===== src/rtl/updown_mod_counter.sv =====
// updown_mod_counter
//   Up/down modulo counter with a wrap or saturate mode, a synchronous load
//   that rejects out-of-range values, and bound-crossing flags.
//
//   Parameters
//     WIDTH    : counter width in bits (2..16)
//     MODULUS  : count range is 0..MODULUS-1 (2..2**WIDTH)
//
//   Ports
//     clk      : in  - rising-edge clock
//     reset    : in  - asynchronous active-low reset
//     en       : in  - count enable
//     up       : in  - direction, 1 = up, 0 = down
//     sat      : in  - 0 = wrap at the bounds, 1 = saturate at the bounds
//     load     : in  - synchronous load strobe, takes priority over en
//     load_val : in  - value to load, ignored (load_err) if >= MODULUS
//     clr_ovf  : in  - clears the sticky overflow flag
//     Q        : out - registered count
//     tc       : out - terminal count for the current direction (combinational)
//     wrap     : out - one-cycle pulse after an edge that crossed a bound
//     ovf      : out - sticky copy of wrap
//     load_err : out - one-cycle pulse after an edge that rejected a load
module updown_mod_counter #(
    parameter int WIDTH   = 3,
    parameter int MODULUS = 2 ** WIDTH
) (
    input  logic             clk,
    input  logic             reset,
    input  logic             en,
    input  logic             up,
    input  logic             sat,
    input  logic             load,
    input  logic [WIDTH-1:0] load_val,
    input  logic             clr_ovf,
    output logic [WIDTH-1:0] Q,
    output logic             tc,
    output logic             wrap,
    output logic             ovf,
    output logic             load_err
);

    localparam logic [WIDTH-1:0] MAX_VAL = WIDTH'(MODULUS - 1);

    logic [WIDTH-1:0] q_q, q_d;
    logic             wrap_q, wrap_d;
    logic             ovf_q, ovf_d;
    logic             load_err_q, load_err_d;

    // Range check done at 32 bits so a full-range modulus needs no special case.
    logic [31:0] load_val_ext;
    logic        load_legal;

    assign load_val_ext = 32'(load_val);
    assign load_legal   = (load_val_ext < 32'(MODULUS));

    always_comb begin
        q_d        = q_q;
        wrap_d     = 1'b0;
        load_err_d = 1'b0;
        ovf_d      = ovf_q;

        if (load) begin
            if (load_legal) begin
                q_d = load_val;
            end else begin
                load_err_d = 1'b1;
            end
        end else if (en) begin
            if (up) begin
                if (q_q == MAX_VAL) begin
                    if (!sat) begin
                        q_d    = '0;
                        wrap_d = 1'b1;
                    end
                end else begin
                    q_d = q_q + WIDTH'(1);
                end
            end else begin
                if (q_q == '0) begin
                    if (!sat) begin
                        q_d    = MAX_VAL;
                        wrap_d = 1'b1;
                    end
                end else begin
                    q_d = q_q - WIDTH'(1);
                end
            end
        end

        // A fresh wrap on the same edge as a clear keeps the flag set.
        if (clr_ovf) begin
            ovf_d = 1'b0;
        end
        if (wrap_d) begin
            ovf_d = 1'b1;
        end
    end

    always_ff @(posedge clk or negedge reset) begin
        if (!reset) begin
            q_q        <= '0;
            wrap_q     <= 1'b0;
            ovf_q      <= 1'b0;
            load_err_q <= 1'b0;
        end else begin
            q_q        <= q_d;
            wrap_q     <= wrap_d;
            ovf_q      <= ovf_d;
            load_err_q <= load_err_d;
        end
    end

    assign Q        = q_q;
    assign wrap     = wrap_q;
    assign ovf      = ovf_q;
    assign load_err = load_err_q;
    assign tc       = up ? (q_q == MAX_VAL) : (q_q == '0);

endmodule


===== config.mk =====
export PLATFORM = asap7
export DESIGN_NAME = updown_mod_counter
export DESIGN_NICKNAME = d
export VERILOG_FILES = /design/src/rtl/updown_mod_counter.sv
export SDC_FILE = /design/constraint.sdc
export NUM_CORES = 1
export LEC_CHECK = 0
export BUFFER_PORTS_ARGS = -buffer_cell BUFx2_ASAP7_75t_R
export CORE_AREA = 0.5 0.5 4.6 4.8
export CORNER = TC
export CTS_CLUSTER_DIAMETER = 40
export DETAILED_ROUTE_END_ITERATION = 16
export DIE_AREA = 0 0 5.1 5.3
export GPL_ROUTABILITY_DRIVEN = 0
export PLACE_DENSITY = 0.65
export SLEW_MARGIN = 20
export SYNTH_ARGS = -nofsm -noshare
export SYNTH_HDL_FRONTEND = slang
export SYNTH_SLANG_ARGS = --single-unit

===== constraint.sdc =====
# times in ps, capacitances in fF
create_clock -name clk -period 240 [get_ports clk]
set_clock_uncertainty 20 [all_clocks]
set_input_delay 48 -clock clk [delete_from_list [all_inputs] [get_ports clk]]
set_output_delay 48 -clock clk [all_outputs]
set_load 0.5 [all_outputs]

==> flow_metrics.py, run 1 <==
metrics = {
    "layout": {
        "mostFrequentLayoutCell": "BUFx2",
        "syn_to_final_growth_pct": 63.99,
        "utilization_pct": 54.67,
        "final_cell_mix": "BUFx2, BUFx3, INVx1",
        "finalNonFillerCells": 108,
        "antenna_cells": 0,
        "final_layout_size_suffix_gt1_share_pct": 62.82,
        "fin_nets": 89,
    },
    "setup_path": {
        "cp_data_arrival_time_ps": 200,
        "critPathMaxFanout": 3,
        "crit_required_ps": 172,
        "path_cells": "INVx5 -> AND4x2 -> OR2x6 -> BUFx6f",
        "start_kind": "flip-flop",
        "end_kind": "output pin",
        "worstSetupPathType": "reg2out",
        "slowest_stage": "DFFASRHQNx1",
        "max_stage_delay_ps": 78,
        "crit_buf_inv": 2,
        "critPathTopFamily": "flip-flops",
    },
    "sta": {
        "fmax_mhz": 3727,
        "period_needed_ps": 268.3,
        "rsz0062_at_grt": "yes",
        "setup_viol": 4,
        "drv_slew": 0,
        "layout_setup_ws_ps": -28.32,
        "hold_viol": 0,
        "tns_ps": -82.40,
        "layout_worst_path_cycle_share_pct": 111.8,
        "worst_pin_slew_ps": 55.15,
        "relSlewSlack_pct": 82.77,
    },
    "power": {
        "power.share.clock_pct": 29.1,
        "p_int_mw": 0.06524,
        "seqPwrFrac_pct": 26.6,
        "leakage_nw": 7.067,
        "p_switching_mw": 0.03043,
        "total_power_mw": 0.09568,
        "pwr-share-comb_pct": 44.3,
        "swShare_pct": 31.80,
        "power_density_nw_per_um2": 10670,
        "ir_drop_uv": 3137,
    },
    "yosys": {
        "synthAdderAreaFrac_pct": 0,
        "synth_cells": 44,
        "synth_comb_area_leader": "simple AND/OR/NAND/NOR gates",
        "synth-xor-area-share_pct": 5.867,
        "seq_area_frac_synth_pct": 34.67,
        "ys_types": 22,
        "ys_ff_latch": 5,
        "yosysTopAreaCellShare_pct": 34.67,
        "yosys.area_share.simple_pct": 28.00,
        "netlist_area_um2": 5.468,
        "synth_compound_area_share_pct": 18.13,
        "synth_area_leaders": "DFFASRHQNx1, OA21x2, OR3x1, INVx1, NAND2x1",
        "yosysWarnings": 1,
        "postSynthAreaPerCell_um2": 0.1243,
        "synth_largest_area_cell": "DFFASRHQNx1",
    },
    "cts": {
        "cts_tree": "built",
        "cts_root_buf": "BUFx2",
        "insertion_delay_ps": 37,
        "cts_inserted_buffers": 3,
        "htree_num_levels": 1,
        "cts.sinks": 5,
        "max-clock-path-buffers": 2,
        "clkTransAtPathRegs_ps": 14,
    },
    "global_route": {
        "grt_max_degree": 7,
        "grt_pass1_vias": 503,
        "grtUsageTotal_pct": 6.874,
        "gr-total-overflow": 0,
        "grt_pass1_wl_um": 213,
    },
    "route": {
        "m4_length_um": 12,
        "routed_wirelength_um": 126,
        "route.detailed.drc": 0,
        "firstDrtPassIters": 2,
        "antenna_left": 0,
        "via_per_inst": 4.926,
        "via_count": 532,
        "routed-wl-m3_um": 59,
        "initialDrtViolationCount": 1,
        "wl_per_cell_um": 1.167,
        "drt-m2-wl_um": 46,
    },
    "place": {
        "dp.cells": 98,
        "place.port_buffers": 15,
        "place_ws_ps": -3.722,
        "hpwl_um": 95.30,
    },
    "outcome": {
        "violations": "setup timing",
        "status": "complete, but fails checks",
    },
    "floorplan": {
        "ioPinCount": 17,
        "die_h_um": 5.300,
        "rows": 15,
        "die_w_um": 5.100,
        "die_area_um2": 27.03,
        "core_um2": 16.40,
        "start_util_pct": 33.34,
    },
    "min_path": {
        "worstHoldPathType": "in2async",
    },
    "flow_run": {
        "cap_violations": 0,
    },
}
## logic make-up (layout without fill, tap and decap cells)
kind of cell,count (synthesis),count (layout)
and+or+nand+nor,15,15
buffers and inverters,11,41
xor gates and xnor gates,2,2
other,2,6
DFF,5,5
AOI/OAI and AO/OA,9,9
## stage by stage
| stage | hold WS, ps | cell area [µm²] |
|---|---|---|
| floorplan | 6.837 | 5.642 |
| global placement | 24.94 | 8.063 |
| detailed placement | 24.79 | 8.063 |
| CTS | 13.37 | 8.879 |
| global route | 13.53 | 8.967 |
| finish | 13.53 | 8.967 |
## flip-flops by register name (all words and copies together) (netlist names)
name  cells
Q         3
ovf       1
wrap      1
## power groups by stage
stage / clock network, mW / registers (mW) / logic, mW
2_1_floorplan: 0 / 0.0263 / 0.0213
3_3_place_gp: 0 / 0.0260 / 0.0367
3_5_place_dp: 0 / 0.0260 / 0.0367
4_1_cts: 0.0281 / 0.0254 / 0.0415
5_1_grt: 0.0297 / 0.0255 / 0.0444
6_report: 0.0279 / 0.0254 / 0.0424
## layer usage
metal	up-vias	track usage (%)	share of wire, %
M5	0	4.326	6.3
M4	11	2.655	9.5
M3	41	11.26	47
M2	271	16.23	37
M7	-	0	0
M1	209	-	-
M6	0	0	0
## Yosys cell counts (all sizes together)
cell type / number
AND3: 2
AND4: 3
AO21: 1
BUF: 1
DFFASRHQN: 5
INV: 10
NAND2: 3
OA21: 5
OA211: 2
OA22: 1
OR2: 1
OR3: 4
OR4: 1
OR5: 1
TIEHI: 1
TIELO: 1
XNOR2: 1
XOR2: 1
## final cells by class
| cell class | count | area [µm²] |
|---|---|---|
| tie cells | 6 | 0.2624 |
| well taps | 30 | 0.8748 |
| multi-input cells | 26 | 2.843 |
| fillers | 114 | 7.436 |
| repair buffers | 27 | 2.231 |
| flip-flops and latches | 5 | 1.895 |
| clock buffers | 4 | 0.2916 |
| inverters | 10 | 0.5686 |
## final timing paths
| check | start | end | slack [ps] | depth (start not counted) |
|---|---|---|---|---|
| hold reg to reg | ovf$_DFFE_PN0P_ | ovf$_DFFE_PN0P_ | 53 | 2 |
| setup reg to reg | Q[0]$_DFFE_PN0P_ | Q[2]$_DFFE_PN0P_ | -18 | 6 |
| hold / removal | reset | ovf$_DFFE_PN0P_ | 14 | 3 |
| min in group clk | clr_ovf | ovf$_DFFE_PN0P_ | 19 | 3 |
| setup / recovery | Q[0]$_DFFE_PN0P_ | tc | -28 | 4 |
| max in group asynchronous | reset | Q[2]$_DFFE_PN0P_ | 149 | 4 |
## timing repair
| action | in CTS | in global routing |
|---|---|---|
| setup buffers | 2 | 1 |
| pin swaps | 8 | 1 |
| resized for setup | 3 | 0 |
| hold buffers | 3 | 0 |
| endpoints found under the hold margin | 5 | 0 |
| setup endpoints to repair | 4 | 5 |
## worst reg2reg max path, stage by stage (launching register included)
cell,delay (ps)
DFFASRHQNx1,78
BUFx3,33
BUFx6f,18
OR3x1,27
OA21x2,19
XNOR2x2,28
OA21x2,20
(Power assumes the default switching activity.)
==> run 2: changes to the inputs <==
--- a/config.mk
+++ b/config.mk
@@ -6,11 +6,12 @@
 export NUM_CORES = 1
 export LEC_CHECK = 0
 export BUFFER_PORTS_ARGS = -buffer_cell BUFx2_ASAP7_75t_R
-export CORE_AREA = 0.5 0.5 4.6 4.8
+export CORE_AREA = 1 1 5.1 5.3
 export CORNER = TC
+export CTS_BUF_LIST = BUFx4_ASAP7_75t_R
 export CTS_CLUSTER_DIAMETER = 40
 export DETAILED_ROUTE_END_ITERATION = 16
-export DIE_AREA = 0 0 5.1 5.3
+export DIE_AREA = 0 0 6.1 6.3
 export GPL_ROUTABILITY_DRIVEN = 0
 export PLACE_DENSITY = 0.65
 export SLEW_MARGIN = 20
==> flow_metrics.py, run 2 (synthesis gave the netlist of run 1 again) <==
metrics = {
    "global_route": {
        "grt_max_degree": 7,
        "grt_pass1_wl_um": 220,
        "gr-total-overflow": 0,
        "grt_pass1_vias": 542,
        "grtUsageTotal_pct": 4.814,
    },
    "layout": {
        "largest_register_ffs": 3,
        "antenna_cells": 0,
        "fin_nets": 87,
        "mostFrequentLayoutCell": "BUFx2",
        "n_fill_cell": 90,
        "final_layout_size_suffix_gt1_share_pct": 61.84,
        "finalNonFillerCells": 106,
        "final_cell_mix": "BUFx2, INVx1, BUFx3",
        "syn_to_final_growth_pct": 64.25,
    },
    "route": {
        "initialDrtViolationCount": 4,
        "routed_wirelength_um": 132,
        "firstDrtPassIters": 2,
        "route.detailed.drc": 0,
        "wl_per_cell_um": 1.245,
        "top_layer_used": "M5",
        "via_count": 536,
        "antenna_left": 0,
        "m4_length_um": 16,
        "via_per_inst": 5.057,
        "drt-m2-wl_um": 43,
        "routed-wl-m3_um": 58,
    },
    "setup_path": {
        "critPathMaxFanout": 3,
        "worstSetupPathType": "reg2out",
        "crit_required_ps": 172,
        "start_kind": "flip-flop",
        "reg2regPathDepth": 6,
        "cp_data_arrival_time_ps": 209,
        "end_kind": "output pin",
        "reg2reg_slack_ps": -20,
    },
    "sta": {
        "hold_viol": 0,
        "layout_worst_path_cycle_share_pct": 115.2,
        "period_needed_ps": 276.6,
        "fmax_mhz": 3615,
        "drv_slew": 0,
        "rsz0062_at_grt": "yes",
        "layout_setup_ws_ps": -36.60,
        "setup_viol": 4,
        "worst_pin_slew_ps": 54.78,
        "whs_ps": 6.241,
        "relSlewSlack_pct": 82.88,
    },
    "power": {
        "ir_drop_uv": 3245,
        "leakage_nw": 7.206,
        "power_density_nw_per_um2": 12180,
    },
    "cts": {
        "cts_inserted_buffers": 3,
        "insertion_delay_ps": 45,
        "max-clock-path-buffers": 2,
        "cts.sinks": 5,
        "htree_num_levels": 1,
        "cts_root_buf": "BUFx4",
        "clkTransAtPathRegs_ps": 12,
        "cts_tree": "built",
    },
    "flow_run": {
        "cap_violations": 0,
    },
    "floorplan": {
        "rows": 15,
        "start_util_pct": 33.34,
        "die_area_um2": 38.43,
        "core_um2": 16.40,
        "ioPinCount": 17,
        "die_h_um": 6.300,
        "die_w_um": 6.100,
    },
    "min_path": {
        "worstHoldPathType": "in2async",
    },
    "place": {
        "place.port_buffers": 15,
        "hpwl_um": 99,
        "dp.cells": 97,
    },
    "outcome": {
        "status": "complete, but fails checks",
        "violations": "setup timing",
    },
}
[run 2: through the flow]
stage	cell area [µm²]	power, mW	setup TNS (ps)	utilization [%]	setup WS [ps]
2_1_floorplan	5.642	0.04766	-10.35	-	-6.565
3_3_place_gp	7.975	0.06241	-6.978	48.62	-2.536
3_5_place_dp	7.975	0.06226	-14.24	48.62	-5.481
4_1_cts	8.835	0.1069	-79.28	53.87	-36.89
5_1_grt	8.981	0.1134	-105.5	54.76	-41.58
6_report	8.981	0.1094	-82.98	54.76	-36.60
[run 2: cell type report]
class | count | area (µm²) | share of cell area (%)
Clock buffer | 4 | 0.4082 | 4.545
Inverter | 10 | 0.5686 | 6.331
Multi-Input combinational cell | 26 | 2.843 | 31.66
Sequential cell | 5 | 1.895 | 21.10
Tap cell | 30 | 0.8748 | 9.740
Tie cell | 6 | 0.2624 | 2.922
Timing Repair Buffer | 25 | 2.129 | 23.70
[run 2: power breakdown]
part	internal, mW	switching (mW)
Clock	0.0295	0.0108
Sequential	0.0220	0.00342
Combinational	0.0272	0.0164
Total	0.0787	0.0307
[run 2: critical path, stage by stage, from the launching register on]
cell	delay [ps]
DFFASRHQNx1	77
INVx5	13
AND4x2	36
OR2x6	23
BUFx6f	14
[run 2: repair_timing]
action,4_1_cts,5_1_grt
setup endpoints to repair,6,7
hold buffers,2,0
gates resized for setup,3,2
endpoints found under the hold margin,5,0
gates cloned,0,0
setup buffers,2,2
pin swaps,7,1
[run 2: per-layer routing]
layer	track usage (%)	vias to the layer above
M6	0	0
M2	9.063	267
M3	8.137	49
M5	4.897	0
M7	0	-
M1	-	205
M4	1.950	15
[run 2: worst paths after layout]
path	endpoint	start
max reg2reg	Q[2]$_DFFE_PN0P_	Q[0]$_DFFE_PN0P_
min reg2reg	ovf$_DFFE_PN0P_	ovf$_DFFE_PN0P_
min	Q[2]$_DFFE_PN0P_	reset
max in group asynchronous	Q[1]$_DFFE_PN0P_	reset
max	tc	Q[0]$_DFFE_PN0P_
min in group clk	ovf$_DFFE_PN0P_	clr_ovf
==> run 3: changes to the inputs <==
--- a/config.mk
+++ b/config.mk
@@ -14,6 +14,7 @@
 export DIE_AREA = 0 0 6.1 6.3
 export GPL_ROUTABILITY_DRIVEN = 0
 export PLACE_DENSITY = 0.65
+export SKIP_CTS_REPAIR_TIMING = 1
 export SLEW_MARGIN = 20
 export SYNTH_ARGS = -nofsm -noshare
 export SYNTH_HDL_FRONTEND = slang
==> flow_metrics.py, run 3 (synthesis gave the netlist of run 1 again) <==
metrics = {
    "route": {
        "route.detailed.drc": 0,
        "antenna_left": 0,
        "via_count": 537,
        "routed_wirelength_um": 132,
        "via_per_inst": 5.114,
        "wl_per_cell_um": 1.257,
        "initialDrtViolationCount": 9,
        "firstDrtPassIters": 2,
    },
    "sta": {
        "tns_ps": -92.68,
        "relSlewSlack_pct": 82.34,
        "hold_viol": 0,
        "fmax_mhz": 3594,
        "drv_slew": 0,
        "layout_setup_ws_ps": -38.24,
        "rsz0062_at_grt": "yes",
        "setup_viol": 5,
        "layout_worst_path_cycle_share_pct": 115.9,
        "worst_pin_slew_ps": 56.53,
        "period_needed_ps": 278.2,
    },
    "setup_path": {
        "reg2regPathDepth": 6,
        "reg2reg_slack_ps": -22,
        "rr_startpoint": "Q[0]$_DFFE_PN0P_",
        "slowest_stage": "DFFASRHQNx1",
        "cp_data_arrival_time_ps": 210,
        "crit_required_ps": 172,
        "max_stage_delay_ps": 78,
        "worstSetupPathType": "reg2out",
        "critPathMaxFanout": 3,
        "crit_buf_inv": 2,
        "path_cells": "INVx5 -> AND4x2 -> OR2x6 -> BUFx6f",
        "end_kind": "output pin",
        "critPathTopFamily": "flip-flops",
        "start_kind": "flip-flop",
        "timing.rr.end": "Q[2]$_DFFE_PN0P_",
    },
    "global_route": {
        "grt_max_degree": 7,
        "gr-total-overflow": 0,
        "grt_pass1_wl_um": 201,
        "grtUsageTotal_pct": 4.410,
        "grt_pass1_vias": 509,
    },
    "layout": {
        "final_cell_mix": "BUFx2, INVx1",
        "antenna_cells": 0,
        "largest_register_ffs": 3,
        "fin_nets": 86,
        "syn_to_final_growth_pct": 62.65,
        "final_layout_size_suffix_gt1_share_pct": 61.33,
        "n_fill_cell": 95,
        "finalNonFillerCells": 105,
        "mostFrequentLayoutCell": "BUFx2",
    },
    "floorplan": {
        "die_area_um2": 38.43,
        "ioPinCount": 17,
        "die_w_um": 6.100,
        "die_h_um": 6.300,
        "core_um2": 16.40,
        "start_util_pct": 33.34,
        "rows": 15,
    },
    "place": {
        "dp.cells": 97,
        "hpwl_um": 99,
        "place_ws_ps": -5.481,
        "place.port_buffers": 15,
    },
    "cts": {
        "clkTransAtPathRegs_ps": 12,
        "cts_inserted_buffers": 3,
        "insertion_delay_ps": 45,
        "max-clock-path-buffers": 2,
        "cts.sinks": 5,
        "htree_num_levels": 1,
        "cts_tree": "built",
        "cts_root_buf": "BUFx4",
    },
    "min_path": {
        "worstHoldPathType": "in2async",
    },
    "power": {
        "power_density_nw_per_um2": 12190,
        "leakage_nw": 7.103,
        "ir_drop_uv": 3233,
    },
    "outcome": {
        "violations": "setup timing",
        "status": "complete, but fails checks",
    },
    "flow_run": {
        "cap_violations": 0,
    },
}
-- run 3: cell types whose count changed in the layout (fill, tap and decap cells not counted) --
cell   delta
BUFx3     -1
-- run 3: through the flow --
step | cell area, µm² | utilization [%] | hold WS, ps | total power [mW]
after floorplan | 5.642 | - | 6.837 | 0.04766
after global placement | 7.975 | 48.62 | 24.89 | 0.06241
after detailed placement | 7.975 | 48.62 | 24.75 | 0.06226
after CTS | 8.384 | 51.11 | -24.03 | 0.1028
after global routing | 8.894 | 54.22 | 7.070 | 0.1119
final | 8.894 | 54.22 | 5.963 | 0.1084
-- run 3: routing by layer --
metal / part of all wire (%) / vias up / wire length [µm] / global-route usage [%]
M1: - / 203 / - / -
M2: 33 / 278 / 43 / 8.342
M3: 46 / 43 / 61 / 7.486
M4: 13 / 13 / 17 / 2.064
M5: 8.3 / 0 / 11 / 4.135
M6: 0 / 0 / 0 / 0
M7: 0 / - / 0 / 0
-- run 3: area by class of cell --
type                    count  area, µm²  area share [%]
well taps                  30     0.8748           9.836
inverters                  10     0.5686           6.393
tie cells                   6     0.2624           2.951
flip-flops and latches      5      1.895           21.31
clock buffers               4     0.4082           4.590
multi-input cells          26      2.843           31.97
repair buffers             24      2.041           22.95
-- run 3: worst reg2reg max path: cells and delay by family (launching register included) --
| family | cells | stage delay, ps |
|---|---|---|
| flops | 1 | 78 |
| buf+inv | 2 | 51 |
| compound gates | 2 | 41 |
| xor+xnor | 1 | 29 |
| simple gates | 1 | 28 |
-- run 3: power by group --
part	leakage, nW	switching, mW	internal [mW]
clock network	0.477	0.0109	0.0295
registers	0.840	0.00350	0.0220
logic	5.79	0.0163	0.0262
-- run 3: worst max-delay path by stage --
stage,slack (ps),from,end,depth (start not counted)
after global routing,-42,Q[0]$_DFFE_PN0P_,tc,4
after detailed placement,-5,Q[0]$_DFFE_PN0P_,Q[2]$_DFFE_PN0P_,5
final,-38,Q[0]$_DFFE_PN0P_,tc,4
after CTS,-47,Q[0]$_DFFE_PN0P_,tc,4
after global placement,-3,Q[0]$_DFFE_PN0P_,ovf$_DFFE_PN0P_,5
after floorplan,-7,Q[0]$_DFFE_PN0P_,ovf$_DFFE_PN0P_,5
